`src/rtl/key_scan_ctrl.sv`:
```
// key_scan_ctrl: debounce scheduler for a bank of active-low push keys.
// One timer is shared by all keys. Falling edges are latched as pending
// requests and served one at a time in round-robin order. A served press
// is confirmed or discarded, then classified as short or long. The result
// leaves on a valid/ready event port, and an accepted short press toggles
// that key's LED.
module key_scan_ctrl #(
    parameter int N_KEYS      = 4,
    parameter int DEB_CYCLES  = 10,
    parameter int LONG_CYCLES = 1000
) (
    input  logic                      clk,
    input  logic                      rst,
    input  logic [N_KEYS-1:0]         i_key_n,
    input  logic                      i_evt_ready,
    output logic                      o_evt_valid,
    output logic [$clog2(N_KEYS)-1:0] o_evt_key,
    output logic                      o_evt_long,
    output logic [N_KEYS-1:0]         o_led,
    output logic                      o_busy
);

    localparam int KW = $clog2(N_KEYS);
    localparam int CW = $clog2(LONG_CYCLES + 1);

    localparam logic [CW-1:0] DEB_C  = CW'(DEB_CYCLES);
    localparam logic [CW-1:0] HOLD_C = CW'(DEB_CYCLES + 1);
    localparam logic [CW-1:0] LONG_C = CW'(LONG_CYCLES);
    localparam logic [CW-1:0] ONE_C  = CW'(1);

    typedef enum logic [2:0] {
        ST_IDLE     = 3'd0,
        ST_DEB      = 3'd1,
        ST_SAMPLE   = 3'd2,
        ST_HOLD     = 3'd3,
        ST_EMIT     = 3'd4,
        ST_WAIT_REL = 3'd5
    } state_t;

    // synchroniser chain; s3 only serves edge detection
    logic [N_KEYS-1:0] r_s1, r_s2, r_s3;
    logic [N_KEYS-1:0] r_pend;

    state_t            r_state;
    logic [KW-1:0]     r_grant;
    logic [KW-1:0]     r_rr_ptr;
    logic [CW-1:0]     r_cnt;
    logic              r_evt_valid;
    logic [KW-1:0]     r_evt_key;
    logic              r_evt_long;
    logic [N_KEYS-1:0] r_led;
    logic              r_busy;

    logic [N_KEYS-1:0] w_fall;
    logic [N_KEYS-1:0] w_set;
    logic [N_KEYS-1:0] w_clr;
    logic              w_pick_vld;
    logic [KW-1:0]     w_pick;
    int                w_idx;
    logic [CW-1:0]     w_cnt_inc;
    logic              w_rel;

    assign w_fall    = ~r_s2 & r_s3;
    assign w_cnt_inc = (r_cnt == '1) ? r_cnt : r_cnt + ONE_C;
    assign w_rel     = r_s2[r_grant];

    // two-flop synchroniser plus history flop, released (1) after reset
    always_ff @(posedge clk) begin
        if (!rst) begin
            r_s1 <= '1;
            r_s2 <= '1;
            r_s3 <= '1;
        end else begin
            r_s1 <= i_key_n;
            r_s2 <= r_s1;
            r_s3 <= r_s2;
        end
    end

    // round-robin pick: first pending key after rr_ptr; smallest offset wins
    always_comb begin
        w_pick_vld = 1'b0;
        w_pick     = '0;
        w_idx      = 0;
        for (int k = N_KEYS; k >= 1; k--) begin
            w_idx = int'(r_rr_ptr) + k;
            if (w_idx >= N_KEYS) w_idx = w_idx - N_KEYS;
            if (r_pend[w_idx]) begin
                w_pick_vld = 1'b1;
                w_pick     = KW'(w_idx);
            end
        end
    end

    // pending set/clear masks; an edge on the key in service is ignored
    always_comb begin
        w_set = w_fall;
        w_clr = '0;
        if (r_state != ST_IDLE) w_set[r_grant] = 1'b0;
        if (r_state == ST_IDLE && w_pick_vld) w_clr[w_pick] = 1'b1;
    end

    // pending request register; clear has priority over a same-cycle set
    always_ff @(posedge clk) begin
        if (!rst) r_pend <= '0;
        else      r_pend <= (r_pend | w_set) & ~w_clr;
    end

    // service FSM with registered event, LED and busy outputs
    always_ff @(posedge clk) begin
        if (!rst) begin
            r_state     <= ST_IDLE;
            r_grant     <= '0;
            r_rr_ptr    <= KW'(N_KEYS - 1);
            r_cnt       <= '0;
            r_evt_valid <= 1'b0;
            r_evt_key   <= '0;
            r_evt_long  <= 1'b0;
            r_led       <= '0;
            r_busy      <= 1'b0;
        end else begin
            case (r_state)
                ST_IDLE: begin
                    if (w_pick_vld) begin
                        r_grant  <= w_pick;
                        r_rr_ptr <= w_pick;
                        r_cnt    <= ONE_C;
                        r_busy   <= 1'b1;
                        r_state  <= ST_DEB;
                    end
                end
                ST_DEB: begin
                    if (r_cnt >= DEB_C) r_state <= ST_SAMPLE;
                    else                r_cnt   <= w_cnt_inc;
                end
                ST_SAMPLE: begin
                    if (w_rel) begin
                        // bounce or glitch: drop without an event
                        r_busy  <= 1'b0;
                        r_state <= ST_IDLE;
                    end else begin
                        r_cnt   <= HOLD_C;
                        r_state <= ST_HOLD;
                    end
                end
                ST_HOLD: begin
                    if (w_rel) begin
                        r_evt_valid <= 1'b1;
                        r_evt_key   <= r_grant;
                        r_evt_long  <= 1'b0;
                        r_state     <= ST_EMIT;
                    end else if (r_cnt >= LONG_C) begin
                        // long press is reported without waiting for release
                        r_evt_valid <= 1'b1;
                        r_evt_key   <= r_grant;
                        r_evt_long  <= 1'b1;
                        r_state     <= ST_EMIT;
                    end else begin
                        r_cnt <= w_cnt_inc;
                    end
                end
                ST_EMIT: begin
                    if (i_evt_ready) begin
                        r_evt_valid <= 1'b0;
                        if (r_evt_long) begin
                            r_state <= ST_WAIT_REL;
                        end else begin
                            r_led[r_grant] <= ~r_led[r_grant];
                            r_busy         <= 1'b0;
                            r_state        <= ST_IDLE;
                        end
                    end
                end
                ST_WAIT_REL: begin
                    if (w_rel) begin
                        r_busy  <= 1'b0;
                        r_state <= ST_IDLE;
                    end
                end
                default: begin
                    r_evt_valid <= 1'b0;
                    r_busy      <= 1'b0;
                    r_state     <= ST_IDLE;
                end
            endcase
        end
    end

    assign o_evt_valid = r_evt_valid;
    assign o_evt_key   = r_evt_key;
    assign o_evt_long  = r_evt_long;
    assign o_led       = r_led;
    assign o_busy      = r_busy;

endmodule
```
`config.mk`:
```
export PLATFORM = asap7
export DESIGN_NAME = key_scan_ctrl
export DESIGN_NICKNAME = d
export VERILOG_FILES = /design/src/rtl/key_scan_ctrl.sv
export SDC_FILE = /design/constraint.sdc
export NUM_CORES = 1
export LEC_CHECK = 0
export ABC_AREA = 1
export BUFFER_PORTS_ARGS = -buffer_cell BUFx2_ASAP7_75t_R
export CAP_MARGIN = 20
export CELL_PAD_IN_SITES_DETAIL_PLACEMENT = 1
export CELL_PAD_IN_SITES_GLOBAL_PLACEMENT = 2
export CORE_MARGIN = 1.5
export CORE_UTILIZATION = 43
export CORNER = WC
export DETAILED_ROUTE_END_ITERATION = 16
export GPL_TIMING_DRIVEN = 0
export HOLD_SLACK_MARGIN = 8.0
export PLACE_DENSITY = 0.89
export REMOVE_ABC_BUFFERS = 1
export SYNTH_ARGS = -nofsm -noshare
export SYNTH_HDL_FRONTEND = slang
export SYNTH_SLANG_ARGS = --single-unit
export TNS_END_PERCENT = 50
```
`constraint.sdc`:
```
# times in ps, capacitances in fF
create_clock -name clk -period 690 [get_ports clk]
set_input_delay 34.5 -clock clk [delete_from_list [all_inputs] [get_ports clk]]
set_output_delay 34.5 -clock clk [all_outputs]
set_load 3 [all_outputs]
```
==> results of run 1 <==
-- timing repair --
action | 4_1_cts | 5_1_grt
endpoints found under the hold margin | 13 | 0
hold buffers | 9 | 0
setup buffers | 0 | 0
-- power breakdown --
part | internal, µW | leakage, µW | switching, µW
registers | 70.6 | 0.120 | 13.1
clock network | 22.8 | 0.0206 | 20.6
logic | 58.1 | 0.395 | 108
total | 152 | 0.535 | 142
-- critical path, delay by kind of cell, from the launching register on --
family	cells	cell delay, ps
flops	1	189
simple gates	6	262
compound gates	2	50
-- placed cells by master, fill, tap and decap left out, drive strengths merged, types with 2 or more instances in the layout --
master and n:
INV 51, NAND3 10, OA21 17, OR2 6, AND2 10, DFFHQN 42, AO21 10, AND3 11
AND4 3, XOR2 3, BUF 32, NOR2 35, AOI22 2, OR3 10, OAI21 17, AOI21 31
NOR3 2, NAND2 73
-- synth_stat cells (4+ instances only) --
library cell	n	area, µm²
INVx1	45	1.97
NOR2x1	31	2.71
NAND2x1	65	5.69
OR3x1	10	0.875
OAI21x1	17	1.98
AND3x1	11	0.962
NAND2x2	8	1.17
AOI21x1	31	3.62
AO21x1	10	0.875
BUFx2	5	0.365
DFFHQNx1	42	12.2
OR2x2	6	0.525
OA21x2	17	1.74
NOR2x2	4	0.583
NAND3x1	9	1.44
AND2x2	9	0.787
-- through the flow --
step / instances / instance area, µm² / util, %
after floorplan: 336 / 40.2 / -
after global placement: 421 / 43.3 / 46.9
after detailed placement: 422 / 43.6 / 47.2
after CTS: 439 / 45.4 / 49.1
after global routing: 439 / 45.4 / 49.1
final: 439 / 45.4 / 49.1
-- area by class of cell --
type,instances,area [µm²],area share (%)
Multi-Input combinational cell,244,25.5,56.1
Sequential cell,42,12.2,27.0
Inverter,50,2.52,5.56
Tap cell,70,2.04,4.50
Timing Repair Buffer,25,1.98,4.37
Clock buffer,7,1.01,2.22
Clock inverter,1,0.102,0.225
-- per-layer routing --
| layer | part of all wire (%) | vias up | track usage [%] |
|---|---|---|---|
| M7 | 0 | - | 0 |
| M6 | 0 | 0 | 0 |
| M5 | 1.6 | 0 | 1.22 |
| M4 | 4.2 | 14 | 1.57 |
| M3 | 50 | 56 | 11.6 |
| M2 | 44 | 1459 | 13.1 |
| M1 | - | 1145 | - |
-- flip-flops by register name, indices dropped and copies added (netlist names) --
register     cells
o_busy           1
o_led            4
o_evt_valid      1
r_s1             4
r_rr_ptr         2
r_s3             4
r_cnt           10
r_pend           4
r_s2             4
o_evt_long       1
r_state          3
r_grant          2
o_evt_key        2
-- cells by family (layout without fill, tap and decap cells) --
group	Yosys count	count (layout)	share of synthesized area (%)
DFF	42	42	29.7
AOI/OAI and AO/OA	80	80	21.6
xor gates and xnor gates	4	4	1.56
and+or+nand+nor	160	160	38.7
buffers and inverters	58	83	8.46
-- how the worst max path moves through the flow --
stage / startpoint / to / slack [ps] / depth (start not counted)
finish: r_rr_ptr[0] / r_cnt[0] / 164 / 8
global route: r_rr_ptr[0] / r_cnt[0] / 138 / 8
CTS: r_rr_ptr[0] / r_cnt[0] / 160 / 8
detailed placement: r_rr_ptr[0] / r_cnt[1] / 169 / 8
global placement: r_rr_ptr[0] / r_cnt[1] / 170 / 8
floorplan: r_rr_ptr[0] / r_cnt[1] / 212 / 8
==> run_results.csv, run 1 <==
group,metric,value,unit
outcome,status,"finished, final reports clean",
hold_path,min_from,"rst",
worst_setup_path,crit_chain,"NAND2x1, NAND2x2, NAND2x2, NOR2x2, AOI21x1, NAND3x2, NAND2x1, AOI21x1",
sta,setup-violations-final,0,
sta,setup_slack,164,ps
die,start_util,44.6,%
sta,clock.fmax,1900,MHz
power,ir_drop,2.29,mV
global_routing,grt_max_degree,18,
die,die-area,164,µm²
die,ioPinCount,16,
hold_path,hold_path_end,"r_s2[3]",
route,m4WireLength,31,µm
logic_synthesis,ys_ff_latch,42,
layout,drive_gt1_share,24.7,%
power,p_leak,0.535,µW
worst_setup_path,cp_slowest_stage_delay,189,ps
logic_synthesis,dominantRegCellSynth,"DFFHQNx1",
sta,slew_viol_final,0,
sta,clock_skew,9.23,ps
sta,min_period_over_period,76.3,%
route,first_pass_iters,3,
layout,nFillCells,660,
global_routing,grt_pass1_wl,1230,µm
layout,diodes,0,
clocking,cts_resized,0,
power,p_per_area,6490,nW/µm²
worst_setup_path,worst_ep_required_time,754,ps
worst_setup_path,r2r-start,"r_rr_ptr[0]",
clocking,cts_root_buffer,"BUFx2",
sta,rsz0062_at_grt,"no",
clocking,path_clk_slew,67,ps
hold_path,hold_depth,3,
worst_setup_path,critPathCaptureType,"register",
clocking,clk_latency,86,ps
logic_synthesis,netlist_area,41.2,µm²
power,power.total,294,µW
route,drc,0,
worst_setup_path,critPathLaunchType,"register",
global_routing,first_global_vias,2666,
sta,fin_setup_tns,0,ps
worst_setup_path,ff2ff_setup_slack,164,ps
logic_synthesis,yosysSeqAreaShare,29.7,%
global_routing,grt_overflow_total,0,
clocking,cts_tree,"done",
clocking,clock_path_buffers,2,
worst_setup_path,critPathSlowestCell,"DFFHQNx1",
die,die_w,12.8,µm
logic_synthesis,ys_types,33,
worst_setup_path,reg2regPathDepth,8,
clocking,cts.sinks,42,
route,wl_m2,326,µm
die,row_count,35,
placed_design,portBuffers,15,
route,wl_per_cell,1.67,µm
sta,max_slew_margin,26.8,%
logic_synthesis,ys.warnings.count,1,
logic_synthesis,async_flop_share,0,%
placed_design,post-place-ws,169,ps
layout,layout.nets,375,
sta,fin_crit,526,ps
route,drt_first_iter_violations,22,
route,wl,733,µm
route,routed-via-count,2674,
placed_design,gp_congestion,0.509,
job,max_cap_viol_count,0,
global_routing,grt_util_all_layers,5.69,%
hold_path,hold_path.class,"primary input to register",
worst_setup_path,critPathKind,"register to register",
sta,hold_violations,0,
clocking,ctsHtreeMaxLevel,2,
route,m3_wirelength,363,µm
worst_setup_path,crit_fanout,10,
clocking,cts_buffers,5,
layout,syn_to_final_growth,10.1,%
logic_synthesis,postSynthCellCount,344,
placed_design,dp_hpwl,578,µm
worst_setup_path,r2r-end,"r_cnt[0]",
die,die_y,12.8,µm
route,ant_nets,0,
worst_setup_path,crit_arrival,590,ps
die,core_area,92.4,µm²
logic_synthesis,synth.avg_cell_area,0.120,µm²
sta,worst_slew_pin_slew,234,ps
sta,hold_ws,18.4,ps
route,via_per_inst,6.09,
(Power assumes the default switching activity.)
==> run 2: changes to the inputs <==
Settings changed: CORE_UTILIZATION 43 to 36, PLACE_DENSITY 0.89 to 0.8.
Clock period 690 ps to 470 ps, I/O delays scaled along.
==> run 2 against run 1 <==
Compared with the run above:
- worst setup slack worse by 160 ps
- critical path depth stayed put
- sequential power is 42% higher
- die area rose by 15%
- via count grew 1.5%
- combinational power up 51%
- critical path type unchanged
- clock power up 52%
- sequential share of layout area down 0.30 points
==> run_results.csv, run 2 (synthesis results as in run 1) <==
group,metric,value,unit
route,first_pass_iters,4,
layout,post-route-util,41.0,%
route,wl_m2,325,µm
layout,largest_register,"r_cnt",
route,drt_first_iter_violations,26,
die,start_util,36.8,%
worst_setup_path,worst_ep_required_time,533,ps
layout,largest_reg_flops,10,
global_routing,grt_overflow_total,0,
sta,clock.fmax,2170,MHz
placed_design,placed_cells,430,
outcome,status,"finished, final reports clean",
route,drc,0,
layout,final_area,46.0,µm²
worst_setup_path,cp.buffers_inverters,1,
hold_path,hold_depth,3,
layout,layout.nets,377,
route,via_per_inst,6.04,
sta,slew_viol_final,0,
sta,worst_slew_pin_slew,143,ps
global_routing,first_global_vias,2696,
worst_setup_path,crit_arrival,525,ps
die,die_y,13.7,µm
layout,layout_common_cells,"NAND2x1 (65), INVx1 (44), DFFHQNx1 (40), NOR2x1 (31), AOI21x1 (31)",
worst_setup_path,crit_top_cell,"NOR2x2",
die,row_count,39,
sta,fin_setup_tns,0,ps
layout,multiInputGateArea,25.5,µm²
global_routing,grt_pass1_wl,1280,µm
clocking,ctsHtreeMaxLevel,2,
layout,drive_gt1_share,25.6,%
layout,syn_to_final_growth,11.6,%
worst_setup_path,path_delay_family,"simple AND/OR/NAND/NOR gates",
layout,nFillCells,736,
clocking,clock_path_buffers,2,
clocking,clk_latency,84,ps
global_routing,grt_max_degree,18,
die,die_w,13.7,µm
placed_design,gp_congestion,0.541,
route,wl,765,µm
die,ioPinCount,16,
clocking,path_clk_slew,43,ps
layout,layout_commonest_cell,"NAND2x1",
route,routed-via-count,2713,
worst_setup_path,critPathLaunchType,"register",
clocking,cts_tree,"done",
route,m3_wirelength,395,µm
die,die-area,188,µm²
power,p_leak,0.546,µW
clocking,cts_buffers,5,
placed_design,portBuffers,15,
route,ant_nets,0,
route,wl_per_cell,1.70,µm
sta,rsz0062_at_grt,"yes",
sta,max_slew_margin,55.5,%
worst_setup_path,crit_fanout,10,
layout,diodes,0,
placed_design,place_area,43.8,µm²
job,max_cap_viol_count,0,
worst_setup_path,reg2regPathDepth,8,
sta,setup-violations-final,0,
power,ir_drop,3.83,mV
placed_design,dp_hpwl,607,µm
layout,regArea,12.3,µm²
global_routing,grt_util_all_layers,5.08,%
worst_setup_path,cp_slowest_stage_delay,139,ps
power,p_per_area,9510,nW/µm²
sta,clock_skew,6.05,ps
die,core_area,112,µm²
worst_setup_path,critPathSlowestCell,"DFFHQNx2",
worst_setup_path,critPathKind,"register to register",
clocking,cts_root_buffer,"BUFx4",
sta,fin_crit,462,ps
power,power.total,437,µW
worst_setup_path,crit_chain,"INVx8, NOR2x1, OAI21x1, AND2x4, AOI21x1, NOR3x2, NOR2x2, NOR2x2",
clocking,cts.sinks,42,
hold_path,hold_path.class,"primary input to register",
worst_setup_path,worstSetupPathDepth,8,
sta,min_period_over_period,98.2,%
sta,hold_violations,0,
worst_setup_path,critPathCaptureType,"register",
layout,stdcell_count,449,
route,m4WireLength,28,µm
## run 2: changes by cell type in the layout (fill, tap and decap cells not counted)
cell	previous run	this run
BUFx6f	0	2
BUFx2	29	24
DFFHQNx2	0	2
DFFHQNx1	42	40
BUFx4	0	5
INVx6	0	1
BUFx10	1	0
## run 2: layout make-up
class,instances,share of cell area [%]
Clock buffer,6,2.06
Clock inverter,2,0.476
Inverter,50,5.49
Multi-Input combinational cell,244,55.4
Sequential cell,42,26.7
Tap cell,78,4.95
Timing Repair Buffer,27,4.95
## run 2: power by group
part | internal [µW] | switching (µW) | leakage [µW] | total [µW]
Clock | 34.2 | 31.5 | 0.0220 | 65.8
Sequential | 104 | 15.4 | 0.121 | 119
Combinational | 87.0 | 165 | 0.403 | 252
Total | 225 | 211 | 0.546 | 437
## run 2: timing repair
item,in CTS,in global routing
hold endpoints to repair,13,0
pin swaps,0,3
gates resized for setup,2,0
endpoints found under the setup margin,21,10
setup buffers,2,0
hold buffers,9,0
## run 2: tightest hold or removal path, delay by kind of cell
kind,cells,cell delay [ps]
simple gates,1,22
buf+inv,2,82
## run 2: layer usage
layer	track usage [%]	share of wire, %
M4	1.20	3.7
M3	10.7	52
M2	11.4	42
M6	0	0
M7	0	0
M5	1.16	2.0
## run 2: worst paths after layout
kind / start / to / slack, ps
max: r_grant[0] / r_cnt[1] / 8
min reg2reg: r_s1[2] / r_s2[2] / 68
max reg2reg: r_grant[0] / r_cnt[1] / 8
min: rst / r_s2[0] / 20
## run 2: per-stage QoR
stage / hold WS, ps / worst slack (ps)
6_report: 20.0 / 8.39
5_1_grt: 18.0 / -7.99
4_1_cts: 19.6 / 6.16
3_5_place_dp: 66.3 / -55.4
3_3_place_gp: 66.1 / -49.5
2_1_floorplan: 15.3 / -8.11
==> run 3: changes to the inputs <==
Settings changed: CORE_ASPECT_RATIO set to 2.
==> run 3 against run 2 <==
Compared with the run above:
- final cell count rose by 7.6%
- clock power fell by 27%
- power fell by 2.9%
- global-route usage rose by 0.49 points
- routed wire length rose by 7.8%
- clock-buffer cell count fell by 1
- clock skew fell by 0.89 ps
- non-clock buffer count rose by 2
- worst hold slack got worse by 3.9 ps
- first-iteration DRC count fell by 31%
- critical path type unchanged
- critical endpoint unchanged
- largest power group unchanged
- highest routed layer unchanged
==> run_results.csv, run 3 (synthesis results as in run 1) <==
group,metric,value,unit
outcome,status,"finished, final reports clean",
placed_design,gp_congestion,0.540,
layout,diodes,0,
worst_setup_path,critPathCaptureType,"register",
layout,stdcell_count,483,
layout,layout.nets,379,
route,ant_nets,0,
worst_setup_path,reg2regPathDepth,9,
worst_setup_path,r2r-end,"r_cnt[1]",
worst_setup_path,worst_ep_required_time,534,ps
worst_setup_path,startpoint,"r_grant[0]",
job,max_cap_viol_count,0,
global_routing,grt_overflow_total,0,
sta,fin_setup_tns,0,ps
die,ioPinCount,16,
route,m4WireLength,15,µm
route,drc,0,
sta,worst_slew_pin_slew,142,ps
sta,clock_skew,5.17,ps
route,highest_layer,"M5",
worst_setup_path,critPathLaunchType,"register",
power,power.total,425,µW
power,p_comb_share,61.1,%
clocking,cts_buffers,5,
route,wl_m2,236,µm
worst_setup_path,crit_arrival,515,ps
hold_path,hold_path.class,"primary input to register",
worst_setup_path,r2r-start,"r_grant[0]",
global_routing,grt_pass1_wl,1330,µm
placed_design,placed_cells,462,
global_routing,first_global_vias,2909,
power,swShare,50.4,%
route,wl_per_cell,1.71,µm
power,clock_power_share,11.3,%
global_routing,grt_util_all_layers,5.57,%
placed_design,dp_hpwl,690,µm
route,drt_first_iter_violations,18,
die,die_y,18.1,µm
route,via_per_inst,5.54,
layout,largest_reg_flops,10,
clocking,clk_latency,84,ps
worst_setup_path,crit_fanout,10,
sta,setup-violations-final,0,
clocking,clock_path_buffers,2,
die,die_w,10.6,µm
placed_design,place_area,44.8,µm²
placed_design,portBuffers,15,
layout,syn_to_final_growth,13.3,%
clocking,cts_root_buffer,"BUFx4",
global_routing,grt_max_degree,18,
layout,drive_gt1_share,26.3,%
route,routed-via-count,2675,
power,pwr-share-seq,27.7,%
clocking,cts.sinks,42,
clocking,path_clk_slew,41,ps
sta,max_slew_margin,55.6,%
sta,fin_crit,451,ps
worst_setup_path,critPathKind,"register to register",
power,ir_drop,2.31,mV
layout,layout_common_cells,"NAND2x1 (65), INVx1 (44), DFFHQNx1 (39), NOR2x1 (31), AOI21x1 (31)",
sta,min_period_over_period,96.0,%
layout,largest_register,"r_cnt",
sta,hold_ws,16.1,ps
worst_setup_path,ff2ff_setup_slack,19,ps
power,p_per_area,9090,nW/µm²
clocking,cts_tree,"done",
die,die-area,191,µm²
power,p_sw,214,µW
die,start_util,37.0,%
route,m3_wirelength,546,µm
clocking,ctsHtreeMaxLevel,2,
die,core_area,111,µm²
sta,clock.fmax,2220,MHz
sta,slew_viol_final,0,
sta,hold_violations,0,
sta,rsz0062_at_grt,"no",
power,intPower,210,µW
worst_setup_path,endpoint,"r_cnt[1]",
power,p_leak,0.539,µW
die,row_count,55,
layout,final_area,46.7,µm²
route,wl,825,µm
layout,layout_commonest_cell,"NAND2x1",
route,first_pass_iters,3,
run 3: area by class of cell:
| class | instances | area [µm²] |
|---|---|---|
| Clock buffer | 5 | 0.510 |
| Inverter | 50 | 2.52 |
| Sequential cell | 42 | 12.3 |
| Fill cell | 757 | 64.8 |
| Timing Repair Buffer | 29 | 2.45 |
| Tap cell | 110 | 3.21 |
| Multi-Input combinational cell | 244 | 25.5 |
| Clock inverter | 3 | 0.248 |
run 3: worst min-delay path by stage:
| stage | start | to | slack, ps | cells past startpoint |
|---|---|---|---|---|
| after CTS | rst | r_s2[1] | 17 | 3 |
| after detailed placement | i_key_n[1] | r_s1[1] | 66 | 2 |
| after global routing | rst | r_s2[0] | 17 | 3 |
| after floorplan | rst | r_s2[0] | 15 | 1 |
| final | rst | r_s2[1] | 16 | 3 |
| after global placement | i_key_n[1] | r_s1[1] | 66 | 2 |
run 3: per-layer routing:
layer	vias to the layer above	track usage, %
M2	1455	7.73
M1	1153	-
M5	0	1.97
M7	-	0
M3	46	15.6
M6	0	0
M4	21	0.761
run 3: power by group through the flow:
| stage | clock (µW) | sequential [µW] | combinational, µW |
|---|---|---|---|
| finish | 47.8 | 118 | 259 |
| detailed placement | 0 | 127 | 251 |
| global placement | 0 | 127 | 248 |
| CTS | 49.2 | 117 | 262 |
| floorplan | 0 | 124 | 217 |
| global route | 51.7 | 118 | 273 |
run 3: worst max-delay path, cell delays in order (launching register included):
cell and delay, ps:
DFFHQNx2 98, BUFx6f 40, INVx8 19, NOR2x1 18, OAI21x1 44, AND2x4 50
AOI21x1 36, NOR3x2 67, NOR2x2 34, NOR2x2 18
run 3: what timing repair did:
| action | CTS | global route |
|---|---|---|
| resized for setup | 2 | 1 |
| setup buffers | 4 | 0 |
| pin swaps | 0 | 0 |
| hold buffers | 9 | 0 |
| setup endpoints to repair | 21 | 10 |
| endpoints found under the hold margin | 13 | 0 |
run 3: stage by stage:
| step | setup WS (ps) | utilization (%) |
|---|---|---|
| after floorplan | -8.11 | - |
| after global placement | -49.2 | 39.9 |
| after detailed placement | -54.7 | 40.2 |
| after CTS | 6.28 | 41.9 |
| after global routing | 0.496 | 41.9 |
| final | 18.9 | 41.9 |
